**config.mk**
```make
export PLATFORM = ihp-sg13g2
export DESIGN_NAME = jtexterm_palctl
export DESIGN_NICKNAME = d
export VERILOG_FILES = /design/src/rtl/jtexterm_palctl.sv
export SDC_FILE = /design/constraint.sdc
export NUM_CORES = 1
export LEC_CHECK = 0
export BUFFER_PORTS_ARGS = -buffer_cell sg13g2_buf_2
export CAP_MARGIN = 20
export CORE_MARGIN = 25
export CORE_UTILIZATION = 55
export CTS_BUF_LIST = sg13g2_buf_4
export DETAILED_ROUTE_END_ITERATION = 8
export GPL_TIMING_DRIVEN = 0
export PLACE_DENSITY = 0.83
export REMOVE_ABC_BUFFERS = 1
export SLEW_MARGIN = 20
export SYNTH_ARGS = -nofsm -noshare
export SYNTH_HDL_FRONTEND = slang
export SYNTH_SLANG_ARGS = --single-unit
```
**constraint.sdc**
```tcl
create_clock -name clk -period 2.98 [get_ports clk]
set_input_delay 0.596 -clock clk [delete_from_list [all_inputs] [get_ports clk]]
set_output_delay 0.596 -clock clk [all_outputs]
set_load 0.005 [all_outputs]
```
**src/rtl/jtexterm_palctl.sv**
```systemverilog
// -----------------------------------------------------------------------------
// jtexterm_palctl
// Palette RAM access controller for the Exterm colour mixer.
//
// Owns the single-port 1024x8 palette RAM. Each pixel period is split into
// four slots counted from pxl_cen:
//   slot0 : video issues the hi-byte address {idx,0}
//   slot1 : video captures hi, issues the lo-byte address {idx,1}
//   slot2 : video captures lo into the pending word      (CPU slot)
//   slot3 : free                                         (CPU slot)
// During blanking every slot belongs to the CPU.
//
// CPU accesses stall on cpu_wait until one read or write has been made. The
// read data port is only used by the video path in slots 1 and 2, so a CPU
// read issued in slot3 can safely capture its data in the following slot0.
//
// With CLRW=1 the controller first writes zero to every RAM address, one per
// clk, before the CPU path is allowed to run.
// -----------------------------------------------------------------------------
module jtexterm_palctl #(
  parameter int CLRW = 1
) (
  input  logic       clk,
  input  logic       rst,
  input  logic       pxl_cen,
  input  logic       LHBL,
  input  logic       LVBL,
  input  logic [8:0] pxl_idx,
  input  logic       cpu_cs,
  input  logic       cpu_wrn,
  input  logic [9:0] cpu_addr,
  input  logic [7:0] cpu_dout,
  output logic [7:0] cpu_din,
  output logic       cpu_wait,
  output logic [9:0] ram_addr,
  output logic [7:0] ram_din,
  output logic       ram_we,
  input  logic [7:0] ram_dout,
  output logic [4:0] red,
  output logic [4:0] green,
  output logic [4:0] blue
);

  // CPU access sequencer. CLEAR only exists when the clear-on-reset option
  // is enabled; it shares the encoding so reset can select either start state.
  typedef enum logic [2:0] {
    IDLE  = 3'd0,
    ISSUE = 3'd1,
    RDCAP = 3'd2,
    DONE  = 3'd3,
    CLEAR = 3'd4
  } state_t;

  localparam state_t RST_STATE = (CLRW != 0) ? CLEAR : IDLE;
  localparam logic [9:0] LAST_ADDR = 10'h3ff;

  state_t      state;
  logic [1:0]  slot;
  logic        line_act;   // current pixel period is active video
  logic [8:0]  pix_idx;    // palette entry being fetched this period
  logic [9:0]  clr_addr;
  logic [6:0]  hi_byte;    // bit 7 of the hi byte is unused by the colour
  logic [14:0] pend_word;  // colour for the pixel shown at the next pxl_cen

  logic        cpu_slot;
  logic        vid_hi;
  logic        vid_lo;
  logic        vid_cap;
  logic        cpu_go;

  // Slot ownership. Video owns slots 0 and 1 only during active video.
  assign cpu_slot = !line_act || slot[1];
  assign vid_hi   = line_act && (slot == 2'd0);
  assign vid_lo   = line_act && (slot == 2'd1);
  assign vid_cap  = line_act && (slot == 2'd2);
  assign cpu_go   = (state == ISSUE) && cpu_slot;

  // Slot counter: restarts on every pxl_cen, saturates at slot3.
  // NOTE: state is updated with non-blocking assignments so every register
  // samples the pre-edge values and the order of statements does not matter.
  always_ff @(posedge clk) begin
    if (rst) begin
      slot <= 2'd0;
    end else if (pxl_cen) begin
      slot <= 2'd0;
    end else if (slot != 2'd3) begin
      slot <= slot + 2'd1;
    end
  end

  // Video fetch pipeline: sample the pixel at pxl_cen, assemble hi/lo bytes.
  always_ff @(posedge clk) begin
    if (rst) begin
      line_act  <= 1'b0;
      pix_idx   <= 9'd0;
      hi_byte   <= 7'd0;
      pend_word <= 15'd0;
    end else begin
      if (pxl_cen) begin
        line_act <= LHBL & LVBL;
        pix_idx  <= pxl_idx;
      end
      if (vid_lo) begin
        hi_byte <= ram_dout[6:0];
      end
      if (vid_cap) begin
        pend_word <= {hi_byte, ram_dout};
      end
    end
  end

  // Colour outputs: load the fetched word at pxl_cen, black when the
  // previous pixel was blanked or the RAM is still being cleared.
  always_ff @(posedge clk) begin
    if (rst) begin
      red   <= 5'd0;
      green <= 5'd0;
      blue  <= 5'd0;
    end else if (pxl_cen) begin
      if (line_act && (state != CLEAR)) begin
        {red, green, blue} <= pend_word;
      end else begin
        {red, green, blue} <= 15'd0;
      end
    end
  end

  // CPU access FSM and clear sequencer.
  always_ff @(posedge clk) begin
    if (rst) begin
      state    <= RST_STATE;
      clr_addr <= 10'd0;
      cpu_din  <= 8'd0;
    end else begin
      case (state)
        CLEAR: begin
          clr_addr <= clr_addr + 10'd1;
          if (clr_addr == LAST_ADDR) begin
            state <= IDLE;
          end
        end
        IDLE: begin
          if (cpu_cs) begin
            state <= ISSUE;
          end
        end
        ISSUE: begin
          if (cpu_slot) begin
            state <= cpu_wrn ? RDCAP : DONE;
          end
        end
        RDCAP: begin
          // The RAM output this cycle belongs to the address issued by the
          // CPU in the previous cycle, even if video owns the address port.
          cpu_din <= ram_dout;
          state   <= DONE;
        end
        DONE: begin
          if (!cpu_cs) begin
            state <= IDLE;
          end
        end
        default: begin
          state <= IDLE;
        end
      endcase
    end
  end

  // RAM port mux: clear, then video (slots 0/1), then the CPU in its slots.
  // NOTE: every output gets a default first so no path can infer a latch.
  always_comb begin
    ram_addr = 10'd0;
    ram_din  = 8'd0;
    ram_we   = 1'b0;
    if (state == CLEAR) begin
      ram_addr = clr_addr;
      ram_we   = 1'b1;
    end else if (vid_hi) begin
      ram_addr = {pix_idx, 1'b0};
    end else if (vid_lo) begin
      ram_addr = {pix_idx, 1'b1};
    end else if (cpu_go) begin
      ram_addr = cpu_addr;
      if (!cpu_wrn) begin
        ram_din = cpu_dout;
        // A write pending when reset hits is abandoned, not committed.
        ram_we  = !rst;
      end
    end
  end

  // CPU stall: follows cs while idle or clearing, held until the access ends.
  always_comb begin
    cpu_wait = 1'b0;
    case (state)
      IDLE, CLEAR:  cpu_wait = cpu_cs;
      ISSUE, RDCAP: cpu_wait = 1'b1;
      DONE:         cpu_wait = 1'b0;
      default:      cpu_wait = 1'b0;
    endcase
  end

endmodule

```
== Word-level counts from Yosys, hierarchy flattened ==
Index checks and enable logic that the tools add are counted.

* $add $sub $neg: 2
* $mul: 0
* Div/mod/pow operators: 0
* Magnitude comparators: 0
* Equality and inequality tests: 13
* Shift-type cells: 0
* Mux-type cells: 24
* Bitwise operators: 1
* Reduce and logical (&&, ||, !) cells: 14

{| class="wikitable"
|+ Operator list
! cell !! count
|-
| two-way mux 10 bit || 4
|-
| two-way mux 8 bit || 5
|-
| two-way mux 5 bit || 3
|-
| case mux 3 bit (5 select lines) || 1
|-
| two-way mux 3 bit || 4
|-
| adder 10 x 1 -> 10 bit, second input constant || 1
|-
| == test 10 bit, second input constant || 1
|-
| inequality test 2 bit, second input constant || 5
|-
| == test 3 x 2 -> 1 bit, second input constant || 2
|-
| two-way mux 1 bit || 6
|-
| OR reduction 2 bit || 3
|-
| logical AND 1 bit || 5
|-
| AND reduction 4 bit || 1
|-
| == test 3 x 1 -> 1 bit, second input constant || 1
|-
| == test 3 bit, second input constant || 1
|-
| logical NOT 3 bit || 1
|-
| inequality test 3 bit, second input constant || 1
|-
| adder 2 x 1 -> 2 bit, second input constant || 1
|-
| == test 2 x 1 -> 1 bit, second input constant || 1
|-
| == test 2 bit, second input constant || 1
|-
| logical NOT 1 bit || 2
|-
| logical NOT 2 bit || 1
|-
| case mux 1 bit (2 select lines) || 1
|-
| bitwise AND 1 bit || 1
|-
| logical OR 1 bit || 1
|}

* Flip-flop bits (word level): 70
* Bits in latches: 0
* RAM bits: 0
* Bits in read-only memories: 0
* Input bits: 42
* Output and inout bits: 43
* Word-level logic and storage cells: 65
* Memories: 0

== Longest topological paths before layout ==
Gate-level depths: netlist of run 1.

* Depth in word-level cells: 7
* Mapped depth: 7
* Gate-level depth less buffers: 4

== Worst setup path before layout of run 1 ==
OpenSTA, ideal clock, no wires.

* Kind: reg2out
* From: register line_act
* To: output port ram_we
* Arrival: 0.803 ns
* Data required time: 2.384 ns
* Path slack: 1.581 ns
* Stages on the path, launching flop included: 7
* Cell sequence: dfrbpq_1 > nor2b_1 > buf_4 > nor4_2 > buf_2 > nand2b_1 > o21ai_1

* Longest elaborated chain between the ends: 7
* Elaborated cells between the ends (all ways): 9
* Those cells by class: 4 x mux; 5 x reduce/logical

{| class="wikitable"
|+ Ends and longest elaborated chain
! item !! RTL line !! source
|-
| start: declaration || 59 || <nowiki>logic line_act;</nowiki>
|-
| start signal: assignment || 100 || <nowiki>line_act <= LHBL & LVBL;</nowiki>
|-
| logical NOT 1 bit || 72 || <nowiki>assign cpu_slot = !line_act || slot[1];</nowiki>
|-
| logical OR 1 bit || 72 ||
|-
| logical AND 1 bit || 76 || <nowiki>assign cpu_go = (state == ISSUE) && cpu_slot;</nowiki>
|-
| two-way mux 1 bit || 183 || <nowiki>end else if (cpu_go) begin</nowiki>
|-
| two-way mux 1 bit || 181 || <nowiki>end else if (vid_lo) begin</nowiki>
|-
| two-way mux 1 bit * || 179 || <nowiki>end else if (vid_hi) begin</nowiki>
|-
| two-way mux 1 bit * || 176 || <nowiki>if (state == CLEAR) begin</nowiki>
|-
| end: declaration || 37 || <nowiki>output logic ram_we,</nowiki>
|}

Mark *: on every way between the ends. The rest lies on a longest branch, timed or not.

== Worst setup path in the final report of run 1 ==
* From: register state[0]
* To: output port ram_din[5]

* Longest elaborated chain between the ends: 6
* Elaborated cells between the ends (all ways): 7
* Those cells by class: 2 x eq/ne; 4 x mux; 1 x reduce/logical

{| class="wikitable"
|+ Ends and longest elaborated chain
! item !! RTL line !! source
|-
| start: declaration || 57 || <nowiki>state_t state;</nowiki>
|-
| start signal: assignment || 149 || <nowiki>state <= cpu_wrn ? RDCAP : DONE;</nowiki>
|-
| == test 3 x 1 -> 1 bit || 76 ||
|-
| logical AND 1 bit || 76 ||
|-
| two-way mux 8 bit || 183 ||
|-
| two-way mux 8 bit || 181 ||
|-
| two-way mux 8 bit || 179 ||
|-
| two-way mux 8 bit * || 176 ||
|-
| end: declaration || 36 || <nowiki>output logic [7:0] ram_din,</nowiki>
|}

Marks and branches as above.

==> results of run 1 <==
layout make-up:
type	count	area, µm²
clock buffers	17	246.8
clock inverters	10	54.43
fillers	504	3008
inverters	4	21.77
multi-input cells	259	2375
flip-flops and latches	70	3429
tie cells	70	508.0
repair buffers	115	987.0
worst reg2reg max path, delay by kind of cell, from the launching register on:
family / cells / stage delay, ns
AND/OR/NAND/NOR: 3 / 0.30
flip-flops: 1 / 0.19
buffers and inverters: 4 / 0.67
AO/OA/AOI/OAI: 1 / 0.15
registers in the layout, summed over array words and instances (netlist names):
signal     count
pend_word     15
clr_addr      10
pix_idx        9
cpu_din        8
hi_byte        7
blue           5
green          5
red            5
state          3
slot           2
line_act       1
power groups by stage:
stage | Combinational, mW | Clock, mW | Sequential (mW)
6_report | 0.0698 | 0.434 | 1.29
5_1_grt | 0.0793 | 0.487 | 1.29
4_1_cts | 0.0684 | 0.445 | 1.29
3_5_place_dp | 0.0682 | 0 | 1.30
3_3_place_gp | 0.0614 | 0 | 1.30
2_1_floorplan | 0.0265 | 0 | 1.30
how the worst min path moves through the flow:
stage	start	end	slack [ns]	cells past startpoint
detailed placement	cpu_din[6]	cpu_din[6]	0.29	2
finish	cpu_din[3]	cpu_din[3]	0.30	2
global placement	hi_byte[1]	pend_word[9]	0.28	2
floorplan	hi_byte[2]	pend_word[10]	0.27	2
CTS	cpu_din[6]	cpu_din[6]	0.30	2
global route	hi_byte[3]	hi_byte[3]	0.32	2
per-layer routing:
metal / share of wire / routed length (µm) / track usage
Metal5: 0 / 0 / 0
Metal4: 0.033 / 424 / 0
Metal2: 0.58 / 7473 / 0.2113
Metal3: 0.38 / 4916 / 0.1061
cell families (layout without fill, tap and decap cells):
| family | after synthesis | after routing |
|---|---|---|
| buffers and inverters | 27 | 146 |
| flip-flops | 70 | 70 |
| AND/OR/NAND/NOR | 165 | 165 |
| AO/OA/AOI/OAI | 85 | 85 |
| other | 1 | 70 |
| XOR/XNOR | 9 | 9 |
cell usage after synthesis:
library cell / count / area share
or2_1: 2 / 0.0030
nand3b_1: 1 / 0.0021
buf_2: 4 / 0.0060
and4_1: 2 / 0.0048
nor2_1: 20 / 0.024
xnor2_1: 1 / 0.0024
nor3_2: 1 / 0.0027
buf_1: 15 / 0.018
nand3_1: 4 / 0.0060
dfrbpq_1: 70 / 0.57
tiehi: 1 / 0.0012
and2_1: 27 / 0.040
nand2_1: 76 / 0.091
and3_1: 2 / 0.0042
nor2b_1: 5 / 0.0075
a21oi_1: 52 / 0.078
inv_1: 4 / 0.0036
xor2_1: 8 / 0.019
nor3_1: 1 / 0.0015
a21o_1: 16 / 0.034
a221oi_1: 2 / 0.0048
nand4_1: 7 / 0.013
o21ai_1: 6 / 0.0090
nor2_2: 2 / 0.0036
nor4_2: 1 / 0.0036
buf_4: 2 / 0.0048
nor2b_2: 1 / 0.0021
or3_1: 1 / 0.0021
nand2b_1: 12 / 0.018
buf_8: 2 / 0.0078
a22oi_1: 9 / 0.016
stage by stage:
stage,cell area [µm²],utilization
floorplan,6334,-
global placement,7096,0.6675
detailed placement,7321,0.6887
CTS,7622,0.7170
global route,7622,0.7170
finish,7622,0.7170
cell usage in the layout, fill, tap and decap left out, drive strengths merged:
cell type	count
a21o	16
a21oi	52
a221oi	2
a22oi	9
and2	27
and3	2
and4	2
buf	132
dfrbpq	70
inv	14
nand2	76
nand2b	12
nand3	4
nand3b	1
nand4	7
nor2	22
nor2b	6
nor3	2
nor4	1
o21ai	6
or2	2
or3	1
tiehi	70
xnor2	1
xor2	8
==> reports/metrics.cfg, run 1 <==
[run_status]
status=finished, violations left
violations=fanout limit

[hold_path]
hold_path_class=reg -> reg

[worst_setup_path]
worstReg2RegEnd=red[2]
crit_buf_inv=4
slowest_delay_ns=0.24
path_class=reg -> out
start_kind=register
path_depth=7
cp-startpoint=state[0]
crit_top_cell=buf_1
cp.required_ns=2.38
cp_slowest_cell=dfrbpq_1
path_max_fanout=8
r2r_slack_ns=1.55
r2r-start=state[1]
ff2ff_path_depth=8
path_cells=inv_1, nor4_2, buf_1, buf_1, nor2b_2, and2_1, buf_2
end_kind=output port
worstPathArrival_ns=1.56
cp_top_family=buffers and inverters
crit_path_end=ram_din[5]

[detailed_routing]
drtIter0Drc=201
vias=2914
ant_nets=0
via_per_inst=5.347
route.detailed.drc=0
routed_wl_um=12810
wl_per_cell_um=23.51
firstDrtPassIters=4

[yosys]
seq_area_frac_synth=0.5664
synthXorXnorAreaFrac=0.02158
synth_mux_area_frac=0
synth_comb_area_leader=simple AND/OR/NAND/NOR gates
yosysWarnings=1
synth-simple-area-share=0.2293
synth_area_um2=6055
synth-compound-area-share=0.1414
synthCells=357
ys_types=31
ys_ff_latch=70
synth.avg_cell_area_um2=16.96

[sta]
drv_slew=0
fmax_mhz=464.6
drv_fanout=1
tightest_slew_ns=0.2734
tns_ns=0
maxSlewHeadroom=0.8910
finalCritPeriodShare=0.7222
skew_ns=0.004397
timing.final.ws_setup_ns=0.8277
final_hold_viol_count=0
final-setup-viol-count=0
whs_ns=0.3008
rsz0062_at_grt=false
period_minus_slack_ns=2.152

[placed_design]
gp_congestion=0.4922
dp_cells=518
dp_hpwl_um=10350
io_buffers=84
dp_slack_ns=0.8915

[layout]
drive_above_1_share=0.1945
fin_nets=579
layout.cells.non_filler=545
synthToLayoutAreaGrowth_pct=25.89
antenna_cells=0

[die]
core_area_um2=10630
io_pins=85
initial_core_util=0.5696
n_tap_cell=0
die_h_um=154.9
die_w_um=154.9
die-area_um2=24000
rows=27

[clock_network]
ctsResizeCount=0
cts_buffer_depth=2
cts_sinks=70
cts_root_buf=buf_4
cts-htree-levels=4
cts_setup_buffers=0
cts_buffers=17
clk_pin_slew_worst_paths_ns=0.04
cts_hold_buf=0
cts_tree=done
clkLatencyLatePin_ns=0.28

[power_and_ir_drop]
p_leak_nw=221.3
power_frac_seq=0.719
clockPowerShare=0.242
vdd_drop_max_mv=2.350
p_comb_frac=0.039
cellPowerDensity_nw_per_um2=235.1
p_switching_mw=0.2652
cell_internal_pwr_mw=1.526
power_mw=1.792
switching_share=0.1480

[grt]
grt_use_total=0.07624
grt_antenna_before_repair=0
grt_pass1_vias=3043
grt_overflow=0
grt_max_degree=17
grt_pass1_wl_um=20320

[run]
drv_cap=0

Power figures use the tool's default switching activity.
==> run 2: changes to the inputs <==
Clock period 2.98 ns to 2.1 ns, I/O delays scaled along.
==> reports/metrics.cfg, run 2 (same netlist as run 1, synthesis figures left out) <==
[layout]
top_register=pend_word
fin_nets=579
multi_input_area_um2=2375
final_common_cell=buf_2
fillers=504
reg_top3=pend_word: 15 flops, clr_addr: 10 flops, pix_idx: 9 flops
antenna_cells=0
synthToLayoutAreaGrowth_pct=25.92
largest_register_ffs=15
mostFrequentLayoutCells=buf_2, nand2_1, dfrbpq_1, tiehi, a21oi_1
layout.cells.non_filler=545
seq_area_um2=3429
drive_above_1_share=0.1963

[sta]
maxSlewHeadroom=0.8911
rsz0062_at_grt=false
period_minus_slack_ns=1.920
final-setup-viol-count=0
fmax_mhz=521.0
finalCritPeriodShare=0.9141
whs_ns=0.3008
tightest_slew_ns=0.2729
drv_slew=0
tns_ns=0
drv_fanout=1
final_hold_viol_count=0
skew_ns=0.004016

[worst_setup_path]
end_kind=output port
r2r_slack_ns=0.67
worstReg2RegEnd=red[2]
worstPathArrival_ns=1.50
r2r-start=state[1]
ff2ff_path_depth=8
path_class=reg -> out
path_max_fanout=8
start_kind=register
cp.required_ns=1.68

[detailed_routing]
via_per_inst=5.369
wl_metal2_um=7512
wl_per_cell_um=23.54
firstDrtPassIters=4
vias=2926
ant_nets=0
wl_metal4_um=360
drtIter0Drc=200
routed_wl_um=12830
routed-wl-metal3_um=4957
route.detailed.drc=0

[clock_network]
cts-htree-levels=4
cts_sinks=70
ctsResizeCount=0
clk_pin_slew_worst_paths_ns=0.04
cts_buffer_depth=2
cts_tree=done
cts_root_buf=buf_4
cts_hold_buf=0
clkLatencyLatePin_ns=0.28
cts_buffers=17
cts_setup_buffers=0

[hold_path]
hold_start=cpu_din[3]
min_to=cpu_din[3]
min_delay_path_depth=2
hold_path_class=reg -> reg

[grt]
grt_pass1_vias=3043
grt_antenna_before_repair=0
grt_overflow=0
grt_max_degree=17
grt_pass1_wl_um=20320
grt_use_total=0.07624

[die]
die_h_um=154.9
initial_core_util=0.5696
core_area_um2=10630
n_tap_cell=0
rows=27
die-area_um2=24000
io_pins=85
die_w_um=154.9

[run]
drv_cap=0

[power_and_ir_drop]
p_leak_nw=221.4
vdd_drop_max_mv=3.334
cellPowerDensity_nw_per_um2=333.6

[placed_design]
gp_congestion=0.4922
dp_hpwl_um=10350
dp_cells=518
io_buffers=84

[run_status]
status=finished, violations left
violations=fanout limit

-- run 2: cell count changes in the layout (fill, tap and decap cells not counted) --
cell	previous run	this run
buf_1	31	30
buf_2	84	85
-- run 2: metal layers --
layer   up-vias  global-route usage  share of wire
Metal2     1297              0.2113           0.59
Metal5        -                   0              0
Metal1     1552                   -              -
Metal3       77              0.1061           0.39
Metal4        0                   0          0.028
-- run 2: how the worst max path moves through the flow --
stage                     startpoint         end  slack, ns  cells after the start
after floorplan             line_act  ram_din[0]       0.65                      4
after global placement      line_act  ram_din[7]       0.31                      5
final                       state[0]  ram_din[5]       0.18                      7
after CTS                   state[0]  ram_din[0]       0.12                      7
after global routing        state[0]  ram_din[0]       0.02                      7
after detailed placement         rst    green[3]       0.19                      9
-- run 2: per-stage QoR --
step	instance area (µm²)	utilization	setup WS, ns	total power [mW]
detailed placement	7321	0.6887	0.1875	1.946
global route	7624	0.7172	0.02277	2.629
floorplan	6334	-	0.6476	1.883
finish	7624	0.7172	0.1805	2.543
global placement	7096	0.6675	0.3057	1.935
CTS	7622	0.7170	0.1161	2.555
-- run 2: where the power goes --
part | internal, mW | switching [mW] | total, mW
combinational | 0.0407 | 0.0587 | 0.0994
sequential | 1.82 | 0.0103 | 1.83
clock | 0.308 | 0.308 | 0.617
total | 2.17 | 0.377 | 2.54
-- run 2: cell type report --
cell class | instances | area share
Clock buffer | 17 | 0.03237
Clock inverter | 10 | 0.007139
Inverter | 4 | 0.002856
Multi-Input combinational cell | 259 | 0.3115
Sequential cell | 70 | 0.4498
Tie cell | 70 | 0.06663
Timing Repair Buffer | 115 | 0.1297
-- run 2: worst max-delay path, cell delays in order, from the launching register on --
cell and delay [ns]:
dfrbpq_1 0.24, inv_1 0.11, nor4_2 0.15, buf_1 0.16, buf_2 0.16, nor2b_2 0.19, and2_1 0.12, buf_2 0.08
==> run 3: changes to the inputs <==
Settings changed: CORE_UTILIZATION 55 to 46, CTS_BUF_LIST sg13g2_buf_4 to default, PLACE_DENSITY 0.83 to 0.71.
==> reports/metrics.cfg, run 3 (same netlist as run 1, synthesis figures left out) <==
[die]
rows=29
die_h_um=164.7
initial_core_util=0.4835
io_pins=85
core_area_um2=12520
die_w_um=164.7
die-area_um2=27130
n_tap_cell=0

[detailed_routing]
top_layer_used=Metal5
wl_metal4_um=159
vias=2887
via_per_inst=5.307
ant_nets=0
wl_metal2_um=7635
routed_wl_um=13240
routed-wl-metal3_um=5411
drtIter0Drc=106
route.detailed.drc=0
wl_per_cell_um=24.34
firstDrtPassIters=4

[grt]
grt_pass1_vias=3010
grt_overflow=0
grt_pass1_wl_um=20250
grt_max_degree=17
grt_antenna_before_repair=0
grt_use_total=0.06810

[run]
drv_cap=0

[sta]
rsz0062_at_grt=false
whs_ns=0.2637
final-setup-viol-count=0
tns_ns=0
finalCritPeriodShare=0.9234
skew_ns=0.004041
tightest_slew_ns=0.2941
period_minus_slack_ns=1.939
drv_fanout=1
maxSlewHeadroom=0.8827
drv_slew=0
final_hold_viol_count=0
fmax_mhz=515.7

[layout]
fin_nets=578
drive_above_1_share=0.1985
synthToLayoutAreaGrowth_pct=28.23
final_common_cell=buf_2
top_register=pend_word
fillers=659
mostFrequentLayoutCells=buf_2, nand2_1, dfrbpq_1, tiehi, a21oi_1
reg_top3=pend_word: 15 flops, clr_addr: 10 flops, pix_idx: 9 flops
antenna_cells=0
largest_register_ffs=15

[worst_setup_path]
ff2ff_path_depth=7
path_class=reg -> out
end_kind=output port
cp-startpoint=state[1]
cp.required_ns=1.68
slowest_delay_ns=0.19
r2r-start=state[1]
crit_path_end=ram_addr[9]
worstPathArrival_ns=1.52
crit_top_cell=buf_2
worstReg2RegEnd=blue[0]
r2r_slack_ns=0.66
start_kind=register
cp_slowest_cell=dfrbpq_1
path_max_fanout=8
path_cells=buf_1, nor2_2, buf_2, nand2_1, buf_2, buf_1, nor2_1, a21oi_1, buf_2

[clock_network]
cts_buffer_depth=2
cts_setup_buffers=0
cts-htree-levels=4
clkLatencyLatePin_ns=0.33
cts_tree=done
cts_sinks=70
clk_pin_slew_worst_paths_ns=0.03
cts_buffers=17
cts_root_buf=buf_4

[power_and_ir_drop]
p_leak_nw=335.4
vdd_drop_max_mv=5.835
cellPowerDensity_nw_per_um2=372.5

[placed_design]
io_buffers=84
dp_hpwl_um=10400
gp_congestion=0.4864

[run_status]
violations=fanout limit
status=finished, violations left

[hold_path]
hold_path_class=in -> reg

-- run 3: layout make-up --
class / instances / area, µm² / area share
multi-input combinational: 259 / 2375 / 0.3059
tie: 70 / 508.0 / 0.06544
sequential: 70 / 3429 / 0.4417
timing repair buffer: 114 / 983.4 / 0.1267
clock buffer: 17 / 391.9 / 0.05048
clock inverter: 10 / 54.43 / 0.007011
inverter: 4 / 21.77 / 0.002804
-- run 3: worst max-delay path: cells and delay by family, from the launching register on --
kind,cells,cell delay (ns)
compound gates,1,0.05
buf+inv,5,0.65
simple gates,3,0.30
flops,1,0.19
-- run 3: metal layers --
layer	vias up	track usage
Metal5	-	0
Metal4	3	0
Metal3	30	0.1028
Metal2	1304	0.1782
Metal1	1550	-
-- run 3: worst min path at each step --
stage | start | to | slack, ns | cells past startpoint
finish | pxl_idx[5] | pix_idx[5] | 0.26 | 3
detailed placement | hi_byte[3] | pend_word[11] | 0.29 | 2
floorplan | hi_byte[2] | pend_word[10] | 0.27 | 2
CTS | pxl_idx[5] | pix_idx[5] | 0.25 | 3
global route | pxl_idx[5] | pix_idx[5] | 0.24 | 3
global placement | hi_byte[0] | pend_word[8] | 0.28 | 2
-- run 3: stage by stage --
stage          power (mW)  worst slack, ns  cells  area, µm²  utilization
6_report            2.892           0.1609    544       7764       0.6200
5_1_grt             2.978          0.02489    544       7764       0.6200
4_1_cts             2.905          0.04554    544       7760       0.6197
3_5_place_dp        1.946           0.3475    517       7314       0.5840
3_3_place_gp        1.937           0.2432    487       7096       0.5666
2_1_floorplan       1.883           0.6476    403       6334            -
-- run 3: where the power goes --
group          switching, mW  internal (mW)  total [mW]
Combinational         0.0580         0.0407      0.0988
Sequential           0.00985           1.82        1.83
Clock                  0.375          0.588       0.963
Total                  0.443           2.45        2.89
-- run 3: what timing repair did --
action | in CTS | in global routing
endpoints found under the setup margin | 0 | 3
gates resized for setup | 0 | 2
hold buffers | 0 | 0
